`src/rtl/tt_um_serial_ha_adder_pkg.sv`:
```
// Shared constants for the bit-serial half-adder controller: FSM encoding,
// default operand width and uio_in control bit positions.
package tt_um_serial_ha_adder_pkg;

  localparam int OPW_DEFAULT = 4;

  localparam logic [1:0] IDLE  = 2'd0;
  localparam logic [1:0] PASS1 = 2'd1;
  localparam logic [1:0] PASS2 = 2'd2;
  localparam logic [1:0] DONE  = 2'd3;

  localparam int START_BIT = 0;
  localparam int ABORT_BIT = 1;
  localparam int CIN_BIT   = 2;

endpackage

```
`src/rtl/tt_um_serial_ha_adder_if.sv`:
```
// Tiny-tapeout pin bundle: dedicated inputs/outputs and the bidirectional bank.
interface tt_um_serial_ha_adder_if;

  logic [7:0] ui_in;
  logic [7:0] uio_in;
  logic [7:0] uo_out;
  logic [7:0] uio_out;
  logic [7:0] uio_oe;

  modport master (
    output ui_in,
    output uio_in,
    input  uo_out,
    input  uio_out,
    input  uio_oe
  );

  modport slave (
    input  ui_in,
    input  uio_in,
    output uo_out,
    output uio_out,
    output uio_oe
  );

endinterface

```
`src/rtl/tt_um_serial_ha_adder_half_adder_cell.sv`:
```
// The single shared half-adder cell; the controller time-multiplexes it.
module half_adder_cell (
  input  logic a,
  input  logic b,
  output logic sum,
  output logic carry
);

  assign sum   = a ^ b;
  assign carry = a & b;

endmodule

```
`src/rtl/tt_um_serial_ha_adder.sv`:
```
// Bit-serial adder: A + B + cin computed LSB-first, two half-adder passes per bit
// (operand pair, then partial sum with running carry).
module tt_um_serial_ha_adder
  import tt_um_serial_ha_adder_pkg::*;
#(
  parameter int OPW = OPW_DEFAULT
) (
  input  logic                     clk,
  input  logic                     rst_n,
  input  logic                     ena,
  tt_um_serial_ha_adder_if.slave   io
);

  logic [1:0]     state;
  logic [OPW-1:0] a_sr;
  logic [OPW-1:0] b_sr;
  logic [OPW-1:0] acc;
  logic [OPW:0]   result;
  logic [1:0]     idx;
  logic           c;
  logic           s1;
  logic           c1;

  logic start;
  logic abort;
  logic cin;
  assign start = io.uio_in[START_BIT];
  assign abort = io.uio_in[ABORT_BIT];
  assign cin   = io.uio_in[CIN_BIT];

  logic ha_a;
  logic ha_b;
  logic ha_sum;
  logic ha_carry;

  // NOTE: every always_comb output gets a default first so no path can infer a latch.
  always_comb begin
    ha_a = a_sr[0];
    ha_b = b_sr[0];
    if (state == PASS2) begin
      ha_a = s1;
      ha_b = c;
    end
  end

  half_adder_cell u_ha (
    .a     (ha_a),
    .b     (ha_b),
    .sum   (ha_sum),
    .carry (ha_carry)
  );

  logic           c_next;
  logic [OPW:0]   acc_shift;
  logic           last_bit;
  assign c_next    = c1 | ha_carry;
  assign acc_shift = {ha_sum, acc};
  assign last_bit  = (idx == 2'(OPW - 1));

  // NOTE: sequential state uses non-blocking assignments so all registers see pre-edge values.
  always_ff @(posedge clk) begin
    if (!rst_n) begin
      state  <= IDLE;
      a_sr   <= '0;
      b_sr   <= '0;
      acc    <= '0;
      result <= '0;
      idx    <= '0;
      c      <= 1'b0;
      s1     <= 1'b0;
      c1     <= 1'b0;
    end else begin
      case (state)
        IDLE: begin
          if (!abort && start) begin
            a_sr  <= io.ui_in[OPW-1:0];
            b_sr  <= io.ui_in[4 +: OPW];
            c     <= cin;
            idx   <= '0;
            state <= PASS1;
          end
        end
        PASS1: begin
          if (abort) begin
            state <= IDLE;
          end else begin
            s1    <= ha_sum;
            c1    <= ha_carry;
            state <= PASS2;
          end
        end
        PASS2: begin
          if (abort) begin
            state <= IDLE;
          end else begin
            c    <= c_next;
            acc  <= acc_shift[OPW:1];
            a_sr <= a_sr >> 1;
            b_sr <= b_sr >> 1;
            if (last_bit) begin
              result <= {c_next, acc_shift[OPW:1]};
              state  <= DONE;
            end else begin
              idx   <= idx + 2'd1;
              state <= PASS1;
            end
          end
        end
        DONE: begin
          // Level-sensitive release: a held start cannot retrigger a run.
          if (!start) state <= IDLE;
        end
        default: state <= IDLE;
      endcase
    end
  end

  logic busy;
  logic done;
  assign busy = (state == PASS1) || (state == PASS2);
  assign done = (state == DONE);

  assign io.uo_out  = {1'b0, done, busy, 5'(result)};
  assign io.uio_out = '0;
  assign io.uio_oe  = '0;

  wire _unused = &{1'b0, ena, io.ui_in, io.uio_in[7:3]};

endmodule

```
`src/flat_wrapper.sv`:
```
// flat-port wrapper written by rule: the top's interface ports become plain ports
module tt_um_serial_ha_adder_flat import tt_um_serial_ha_adder_pkg::*;
#(
  parameter int OPW = OPW_DEFAULT
)
  (clk, rst_n, ena, io_ui_in, io_uio_in, io_uo_out, io_uio_out, io_uio_oe);
  tt_um_serial_ha_adder_if io_i ();
  input  logic clk;
  input  logic rst_n;
  input  logic ena;
  input wire logic [$bits(io_i.ui_in)-1:0] io_ui_in;
  input wire logic [$bits(io_i.uio_in)-1:0] io_uio_in;
  output wire logic [$bits(io_i.uo_out)-1:0] io_uo_out;
  output wire logic [$bits(io_i.uio_out)-1:0] io_uio_out;
  output wire logic [$bits(io_i.uio_oe)-1:0] io_uio_oe;
  assign io_i.ui_in = io_ui_in;
  assign io_i.uio_in = io_uio_in;
  assign io_uo_out = io_i.uo_out;
  assign io_uio_out = io_i.uio_out;
  assign io_uio_oe = io_i.uio_oe;
  tt_um_serial_ha_adder #(.OPW(OPW)) u_core (.clk(clk), .rst_n(rst_n), .ena(ena), .io(io_i));
endmodule
```
`config.mk`:
```
export PLATFORM = asap7
export DESIGN_NAME = tt_um_serial_ha_adder_flat
export DESIGN_NICKNAME = d
export VERILOG_FILES = /design/src/rtl/tt_um_serial_ha_adder_pkg.sv /design/src/rtl/tt_um_serial_ha_adder_if.sv /design/src/rtl/tt_um_serial_ha_adder_half_adder_cell.sv /design/src/rtl/tt_um_serial_ha_adder.sv /design/src/flat_wrapper.sv
export SDC_FILE = /design/constraint.sdc
export NUM_CORES = 1
export LEC_CHECK = 0
export BUFFER_PORTS_ARGS = -buffer_cell BUFx2_ASAP7_75t_R
export CAP_MARGIN = 0
export CORE_MARGIN = 2.5
export CORE_UTILIZATION = 55
export CORNER = TC
export DETAILED_ROUTE_END_ITERATION = 12
export PLACE_DENSITY_LB_ADDON = 0.08
export RECOVER_POWER = 100
export SYNTH_ARGS = -nofsm -noshare
export SYNTH_HDL_FRONTEND = slang
export SYNTH_HIERARCHICAL = 1
export SYNTH_MINIMUM_KEEP_SIZE = 0
export SYNTH_SLANG_ARGS = --single-unit
```
`constraint.sdc`:
```
# times in ps, capacitances in fF
create_clock -name clk -period 815 [get_ports clk]
set_clock_uncertainty 5 [all_clocks]
set_input_delay 81.5 -clock clk [delete_from_list [all_inputs] [get_ports clk]]
set_output_delay 81.5 -clock clk [all_outputs]
set_load 3 [all_outputs]
```
Word level (Yosys, flattened, before mapping):

Index checks and enable logic that the tools add are counted.

* bits in read-only memories: 0
* bits in registers: 24
* memories: 0
* bits in writable memories: 0
* bits in latches: 0
* output and inout bits: 24

* div/mod/pow operators: 0
* muxes and demuxes: 21
* equal/unequal tests: 8
* reductions and logical operators: 11
* bitwise gates (word level): 4
* multipliers: 0
* add/sub/neg operators: 1
* magnitude comparators: 0
* shift operators: 0

Operators by type and width (number)
* two-way mux 2 bit: 8
* two-way mux 4 bit: 4
* case mux 4 bit (2 select lines): 2
* case mux 2 bit (4 select lines): 1
* equality test 2 bit, second input constant: 3
* != test 2 bit, second input constant: 3
* AND reduction 2 bit: 3
* AND reduction 3 bit: 2
* two-way mux 1 bit: 4
* case mux 2 bit (2 select lines): 1
* AND reduction 4 bit: 1
* adder 2 x 1 -> 2 bit, second input constant: 1
* equality test 2 x 1 -> 1 bit, second input constant: 1
* zero test 2 bit: 1
* != test 2 x 1 -> 1 bit, second input constant: 1
* case mux 1 bit (2 select lines): 1
* nonzero test 2 bit: 1
* AND 1 bit: 1
* logical AND 1 bit: 1
* zero test 1 bit: 1
* logical OR 1 bit: 1
* NOT 1 bit: 1
* OR 1 bit: 1
* XOR 1 bit: 1

Logic depth before layout (Yosys ltp):

Gate-level depths: netlist of the first run.

* depth after elaboration: 6
* depth in mapped cells: 10

Cells and area by module:

Netlist of the first run, hierarchy kept.

By module, submodules not included
* tt_um_serial_ha_adder: times used 1, area an instance 17.234 sq um, cells each 137, seq. area each 6.707 sq um
* half_adder_cell: times used 1, area an instance 0.262 sq um, cells each 2, seq. area each 0.000 sq um

Worst setup path before layout of the first run:

Ideal clock, no wire load.

* kind: register -> register
* start: register u_core.state[1]
* end: register u_core.c
* data required time: 792.3 ps
* path slack: 515.7 ps
* cell stages (with the launch flop): 11
* path buffers: 1
* setup time: 17.7 ps
* arrival: 276.6 ps
* clock period less this slack: 299.3 ps
* cell sequence: DFFHQNx1 -> INVx4 -> NAND2x1 -> BUFx4f -> NAND2x1 -> OA21x2 -> AND2x2 -> INVx1 -> NAND2x1 -> OA211x2 -> OA21x2

* word-level cells in the longest chain between the ends: 6
* elaborated cells between the ends (all ways): 12

Ends and longest elaborated chain
* start: declaration: RTL line tt_um_serial_ha_adder.sv:14 `logic [1:0] state;`
* start signal: assignment: RTL line tt_um_serial_ha_adder.sv:63 `state <= IDLE;`
* start signal: assignment: RTL line tt_um_serial_ha_adder.sv:80 `state <= PASS1;`
* start signal: assignment: RTL line tt_um_serial_ha_adder.sv:85 `state <= IDLE;`
* equality test 2 bit: RTL line tt_um_serial_ha_adder.sv:40 `if (state == PASS2) begin`
* two-way mux 1 bit: RTL line tt_um_serial_ha_adder.sv:40
* named net u_core.ha_b: RTL line tt_um_serial_ha_adder.sv:32 `logic ha_b;`
* AND 1 bit: RTL line tt_um_serial_ha_adder_half_adder_cell.sv:10 `assign carry = a & b;`
* named net u_core.ha_carry: RTL line tt_um_serial_ha_adder.sv:34 `logic ha_carry;`
* OR 1 bit: RTL line tt_um_serial_ha_adder.sv:56 `assign c_next = c1 | ha_carry;`
* two-way mux 1 bit: RTL line tt_um_serial_ha_adder.sv:93 `if (abort) begin`
* case mux 1 bit (2 select lines): RTL line tt_um_serial_ha_adder.sv:73 `case (state)`
* end signal: assignment: RTL line tt_um_serial_ha_adder.sv:78 `c <= cin;`
* end signal: assignment: RTL line tt_um_serial_ha_adder.sv:96 `c <= c_next;`
* end: declaration: RTL line tt_um_serial_ha_adder.sv:20 `logic c;`

The timed path passes the listed nets, and every way through them passes these cells. The select of a mux whose other input is x is not followed.
A chain may end at the register's enable or synchronous reset.

Final worst setup path of the first run:

* start: register u_core.state[0]
* end: register u_core.c

The elaborated chain is that of the path after synthesis.

==> results of run 1 <==
worst max-delay path, stage by stage, from the launching register on:
cell,delay (ps)
DFFHQNx1,95
NAND2x1,90
OA21x2,46
AND2x2,23
INVx1,9
NAND2x1,14
OA211x2,28
OA21x2,21
cell usage after synthesis, drive strengths merged:
| library cell | n |
|---|---|
| AOI221 | 4 |
| BUF | 24 |
| AND3 | 5 |
| INV | 18 |
| NOR2 | 3 |
| XOR2 | 2 |
| AOI21 | 2 |
| AO22 | 2 |
| DFFHQN | 23 |
| NAND2 | 19 |
| AND4 | 1 |
| TIELO | 1 |
| OR3 | 3 |
| AO21 | 3 |
| AO211 | 1 |
| AOI211 | 1 |
| OR5 | 1 |
| OA21 | 8 |
| OA211 | 14 |
| AND2 | 4 |
routing by layer:
layer	up-vias	part of all wire [%]	GRT usage, %
M3	61	42	6.29
M7	-	0	0
M6	0	0	0
M5	0	7.4	1.77
M2	591	36	7.00
M4	23	14	3.14
M1	458	-	-
cell type report:
type	count	area (um^2)
clock buffer	4	0.423
fill	182	10.8
inverter	18	0.831
multi-input combinational	73	7.98
sequential	23	6.71
tap	40	1.17
tie	17	0.744
timing repair buffer	19	1.39
cells in the final DEF, fill, tap and decap left out:
master    instances
INVx1            17
AND3x1            5
TIELOx1          17
AOI211x1          1
XOR2x2            1
NOR2x1            3
AOI221x1          4
XOR2x1            1
BUFx2            22
AO21x1            3
AO22x1            2
OR5x1             1
AND4x2            1
NAND2x1          19
BUFx10            1
AOI21x1           2
DFFHQNx1         23
AND2x2            4
AO211x2           1
OA211x2          14
OR3x1             3
OA21x2            8
INVx4             1
sequential cells by signal (all words and copies together), names as in the netlist:
signal	cells
u_core/a_sr	4
u_core/c1	1
u_core/idx	2
u_core/s1	1
u_core/acc	3
u_core/b_sr	4
u_core/state	2
u_core/c	1
u_core/result	5
cells by family after synthesis:
kind of cell    Yosys count  share of synthesized area, %
other cells               1                         0.250
buf+inv                  42                          15.8
xor+xnor                  2                          1.92
flops                    23                          38.3
simple gates             36                          18.3
compound gates           35                          25.3
power by group through the flow:
stage | logic [mW] | clock network (mW) | registers [mW]
after CTS | 0.00900 | 0.0193 | 0.0356
after detailed placement | 0.00899 | 0 | 0.0371
final | 0.00910 | 0.0192 | 0.0356
after floorplan | 0.00902 | 0 | 0.0368
after global placement | 0.00887 | 0 | 0.0371
after global routing | 0.00966 | 0.0201 | 0.0356
final timing paths:
kind,slack (ps),startpoint,cells past startpoint,endpoint
worst max-delay path,472,u_core/state[0],7,u_core/c
worst max register to register,472,u_core/state[0],7,u_core/c
worst min register to register,55,u_core/b_sr[1],1,u_core/b_sr[1]
worst min-delay path,51,io_ui_in[5],3,u_core/b_sr[1]
==> impl_results.md, run 1 <==
* Status: completed
* Synth unique cells at 24
* Internal at roughly 47 uW
* Worst Setup End Kind: flop
* Rel. slew slack at 57.2%
* Worst Max-Slew Pin Slew at approximately 140 ps
* Clock Power Share at a little under a third
* Std cell rows at 20
* Total track usage at 3.66%
* Num Clock Sinks at 23
* # IOs at between 40 and 50
* Net Sw Frac at between 20% and 30%
* Period Utilization, post-route at between 40% and 50%
* Worst setup margin at between 400 and 500 ps
* Switch Pwr at around 17 uW
* RSZ-0062 raised after global routing: no
* DRT M2 WL at between 100 and 150 um
* Max_cap viols at 0
* DP HPWL at between 200 and 300 um
* Die width at 10.6 um
* Clock Tree Buf Depth at 2
* First-pass GRT wire length at ~530 um
* Final hold vios at 0
* Wire per inst at between 1.5 and 2 um
* Core Area at 30.0 um^2
* Cell type with the largest total area after synthesis: DFFHQNx1
* Post-synthesis register bit count at 23
* DR pass1 iterations at 3
* Area of placed instances at 18.8 um^2
* CTS tree: done
* Max-slew violations at 0
* Worst VDD drop at approximately 1.7 mV
* Aggregate routed wire length at between 300 and 400 um
* Mapped Area at approximately 17 um^2
* Global route total overflow at 0
* Post-cts resize count at 0
* Clk slew on worst S/H paths at 39 ps
* Placed Instances at 190
* Endpoints failing setup at 0
* Total power at 63.9 uW
* PortBufs at 19
* RD Place Congestion at between 0.4 and 0.5
* CP startpoint kind: flop
* Kind of critical path: flop to flop
* Nets@finish at roughly 170
* Leakage at 15.9 nW
* Initial Util at between 50% and 60%
* Share of cells above drive strength 1 at 34.4%
* HP Class: input pin to flop
* Sequential fraction of design power at approximately 56%
* Hold-fix buffers, CTS at 0
* Worst EP required at around 850 ps
* Final core utilization at between 60% and 70%
* Via count at 1133
* Setup TNS Final at 0 ps
* H-tree depth at 1
* Average size of a mapped cell at about 0.13 um^2
* Ant diodes at 0
* Synth top area cells: DFFHQNx1 38%, NAND2x1 9.5%, OA211x2 9.3%
* Top-area cell type share of the netlist area at 38.3%
* Die area at ~110 um^2
* Achievable frequency at roughly 3 GHz
* Vias/cell at roughly 5.8
* Final min period at 343 ps
* Synth-to-Final Area Change at 9.92%
* DP Worst Slack at ~470 ps
* Largest net degree at the start of global routing at 18
* Worst hold slack at 51.0 ps
* Setup bufs post-CTS at 0
* Synthesis warning total at 34
* Root buf cell: BUFx2
* Chip Height at about 11 um
* DRT iter0 DRCs at 23
* Vias in the first global route at 1053
* Syn Inst Count at about 140
* DR WL M4 at 48 um
* Comb pwr share at 14.3%
* Routed length on M3 at between 100 and 150 um
* Design area at ~19 um^2
* Register area share after synthesis at between 30% and 40%
* CP max FO at 16
* CTS Buf Count at 3
* CP arrival at around 380 ps
* # DRC at 0
* Non-Filler Instances at 194
* Post-route ant nets at 0
* Pwr/cell area at between 3000 and 4000 mW/mm^2
* Worst-Skew Late Latency at between 40 and 50 ps
Note: power is estimated with default switching activity, not from simulation.
==> inputs of run 2 (changes only) <==
--- a/config.mk
+++ b/config.mk
@@ -8,7 +8,7 @@
 export BUFFER_PORTS_ARGS = -buffer_cell BUFx2_ASAP7_75t_R
 export CAP_MARGIN = 0
 export CORE_MARGIN = 2.5
-export CORE_UTILIZATION = 55
+export CORE_UTILIZATION = 51
 export CORNER = TC
 export DETAILED_ROUTE_END_ITERATION = 12
 export PLACE_DENSITY_LB_ADDON = 0.08
==> constraint.sdc (replaced) <==
# times in ps, capacitances in fF
create_clock -name clk -period 320 [get_ports clk]
set_clock_uncertainty 5 [all_clocks]
set_input_delay 32 -clock clk [delete_from_list [all_inputs] [get_ports clk]]
set_output_delay 32 -clock clk [all_outputs]
set_load 3 [all_outputs]
==> run 2 against run 1 <==
  * Register-to-register slack got worse by 440 ps
  * Cell area is 1.4% higher
  * Routed wire length fell by 4.2%
  * Sequential share of layout area down 0.47 points
==> impl_results.md, run 2 (synthesis results as in run 1) <==
* Status: completed (unchanged)
* Leading cell type in the layout, fill and taps excluded: BUFx2 (was DFFHQNx1)
* HP Class: input pin to flop (unchanged)
* Post-cts resize count at 0 (unchanged)
* RD Place Congestion at 0.473 (was 0.464)
* Leakage at 16.2 nW (was 15.9 nW)
* H-tree depth at 1 (unchanged)
* # IOs at 43 (unchanged)
* Commonest cells after routing, fill and taps aside: 25 x BUFx2, 23 x DFFHQNx1, 19 x NAND2x1, 18 x INVx1, 17 x TIELOx1 (was 23 x DFFHQNx1, 22 x BUFx2, 19 x NAND2x1, 17 x INVx1, 17 x TIELOx1)
* Rel. slew slack at 71.4% (was 57.2%)
* Biggest regs: u_core/result: 5 flops, u_core/a_sr: 4 flops, u_core/b_sr: 4 flops (unchanged)
* Setup bufs post-CTS at 0 (unchanged)
* Nets@finish at 178 (was 174)
* Net Sw Frac at 26.0% (about the same)
* Fill cells at 187 (was 182)
* Vias/cell at 5.55 (was 5.84)
* Die width at 10.9 um (was 10.6 um)
* Total track usage at 3.34% (was 3.66%)
* Chip Height at 10.9 um (was 10.6 um)
* Achievable frequency at 3.52 GHz (was 2.92 GHz)
* Wire per inst at 1.63 um (was 1.74 um)
* Ant diodes at 0 (unchanged)
* Worst Max-Slew Pin Slew at 91.6 ps (was 137 ps)
* Comb pwr share at 14.8% (was 14.3%)
* Initial Util at 56.1% (was 58.3%)
* Clock Power Share at 30.2% (was 30.1%)
* Max-slew violations at 0 (unchanged)
* Max reg flops at 5 (unchanged)
* Switch Pwr at 42.5 uW (was 16.6 uW)
* Share of cells above drive strength 1 at 35.4% (was 34.4%)
* Kind of critical path: flop to flop (unchanged)
* RSZ-0062 raised after global routing: no (unchanged)
* Final hold vios at 0 (unchanged)
* Period Utilization, post-route at 88.7% (was 42.0%)
* Vias in the first global route at 1073 (was 1053)
* Multi-input logic area at 7.98 um^2 (unchanged)
* Num Clock Sinks at 23 (unchanged)
* Final min period at 284 ps (was 343 ps)
* PortBufs at 19 (unchanged)
* Via count at 1098 (was 1133)
* Worst EP required at 354 ps (was 849 ps)
* Worst VDD drop at 4.91 mV (was 1.70 mV)
* Pwr/cell area at 8370 mW/mm^2 (was 3320 mW/mm^2)
* Std cell rows at 20 (unchanged)
* First-pass GRT wire length at 520 um (was 526 um)
* Internal at 121 uW (was 47.3 uW)
* Root buf cell: BUFx2 (unchanged)
* Synth-to-Final Area Change at 11.4% (was 9.92%)
* Endpoints failing setup at 0 (unchanged)
* Final core utilization at 62.5% (was 64.0%)
* # DRC at 0 (unchanged)
* Worst Setup End Kind: flop (unchanged)
* Largest net degree at the start of global routing at 18 (unchanged)
* Sequential fraction of design power at 55.1% (was 55.7%)
* DP HPWL at 270 um (was 272 um)
* CTS tree: done (unchanged)
* CP startpoint kind: flop (unchanged)
* Worst hold slack at 0.635 ps (was 51.0 ps)
* Aggregate routed wire length at 323 um (was 337 um)
* CP arrival at 317 ps (was 377 ps)
* CTS Buf Count at 3 (unchanged)
* Clk slew on worst S/H paths at 40 ps (was 39 ps)
* Core Area at 31.2 um^2 (was 30.0 um^2)
* Max_cap viols at 0 (unchanged)
* Clock Tree Buf Depth at 2 (unchanged)
* Die area at 118 um^2 (was 113 um^2)
* DR pass1 iterations at 2 (was 3)
* Total area of sequential cells at 6.71 um^2 (unchanged)
* DRT iter0 DRCs at 13 (was 23)
* Global route total overflow at 0 (unchanged)
* Setup TNS Final at 0 ps (unchanged)
* Reg with most FFs: u_core/result (unchanged)
* Worst-Skew Late Latency at 49 ps (about the same)
* Post-route ant nets at 0 (unchanged)
* CP max FO at 8 (was 16)
-- run 2: cell count changes in the layout (fill, tap and decap cells not counted), sizes merged --
| cell | delta |
|---|---|
| BUF | +4 |
-- run 2: power groups by stage --
| stage | sequential, mW | clock, mW | combinational, mW |
|---|---|---|---|
| 6_report | 0.0899 | 0.0492 | 0.0241 |
| 5_1_grt | 0.0900 | 0.0519 | 0.0256 |
| 4_1_cts | 0.0899 | 0.0492 | 0.0237 |
| 3_3_place_gp | 0.0938 | 0 | 0.0236 |
| 3_5_place_dp | 0.0938 | 0 | 0.0237 |
| 2_1_floorplan | 0.0938 | 0 | 0.0229 |
-- run 2: per-stage QoR --
step / worst slack (ps) / cell area [um^2] / std cells / total power, mW
detailed placement: 55.3 / 19.1 / 193 / 0.118
finish: 36.3 / 19.5 / 198 / 0.163
global placement: 55.7 / 19.1 / 193 / 0.117
floorplan: 20.7 / 18.2 / 155 / 0.117
global route: 24.1 / 19.5 / 198 / 0.167
CTS: 52.7 / 19.5 / 197 / 0.163
-- run 2: path summary, 6_finish.rpt --
kind / from / endpoint / slack, ps / depth (start not counted)
hold / removal: io_ui_in[0] / u_core/a_sr[0] / 0.6 / 3
hold reg to reg: u_core/a_sr[1] / u_core/a_sr[1] / 56 / 1
setup reg to reg: u_core/state[1] / u_core/c / 36 / 9
setup / recovery: u_core/state[1] / u_core/c / 36 / 9
-- run 2: critical path, stage by stage, from the launching register on --
cell and delay, ps:
DFFHQNx1 61, INVx1 34, NAND2x1 34, NAND2x1 18
OA21x2 27, AND2x2 23, INVx1 9, NAND2x1 14
OA211x2 27, OA21x2 20
-- run 2: layer usage --
metal / track usage [%] / up-vias / routed length (um)
M6: 0 / 0 / 0
M5: 1.93 / 0 / 28
M2: 6.57 / 540 / 124
M7: 0 / - / 0
M4: 2.06 / 26 / 33
M3: 5.95 / 65 / 137
M1: - / 467 / -
-- run 2: layout make-up --
type / count / share of cell area (%)
repair buffers: 23 / 8.68
clock buffers: 4 / 2.17
multi-input cells: 73 / 40.9
flip-flops and latches: 23 / 34.4
well taps: 40 / 5.98
inverters: 18 / 4.04
tie cells: 17 / 3.81
-- run 2: what timing repair did --
action | in CTS | in global routing
setup endpoints to repair | 0 | 0
hold endpoints to repair | 0 | 1
hold buffers | 0 | 1
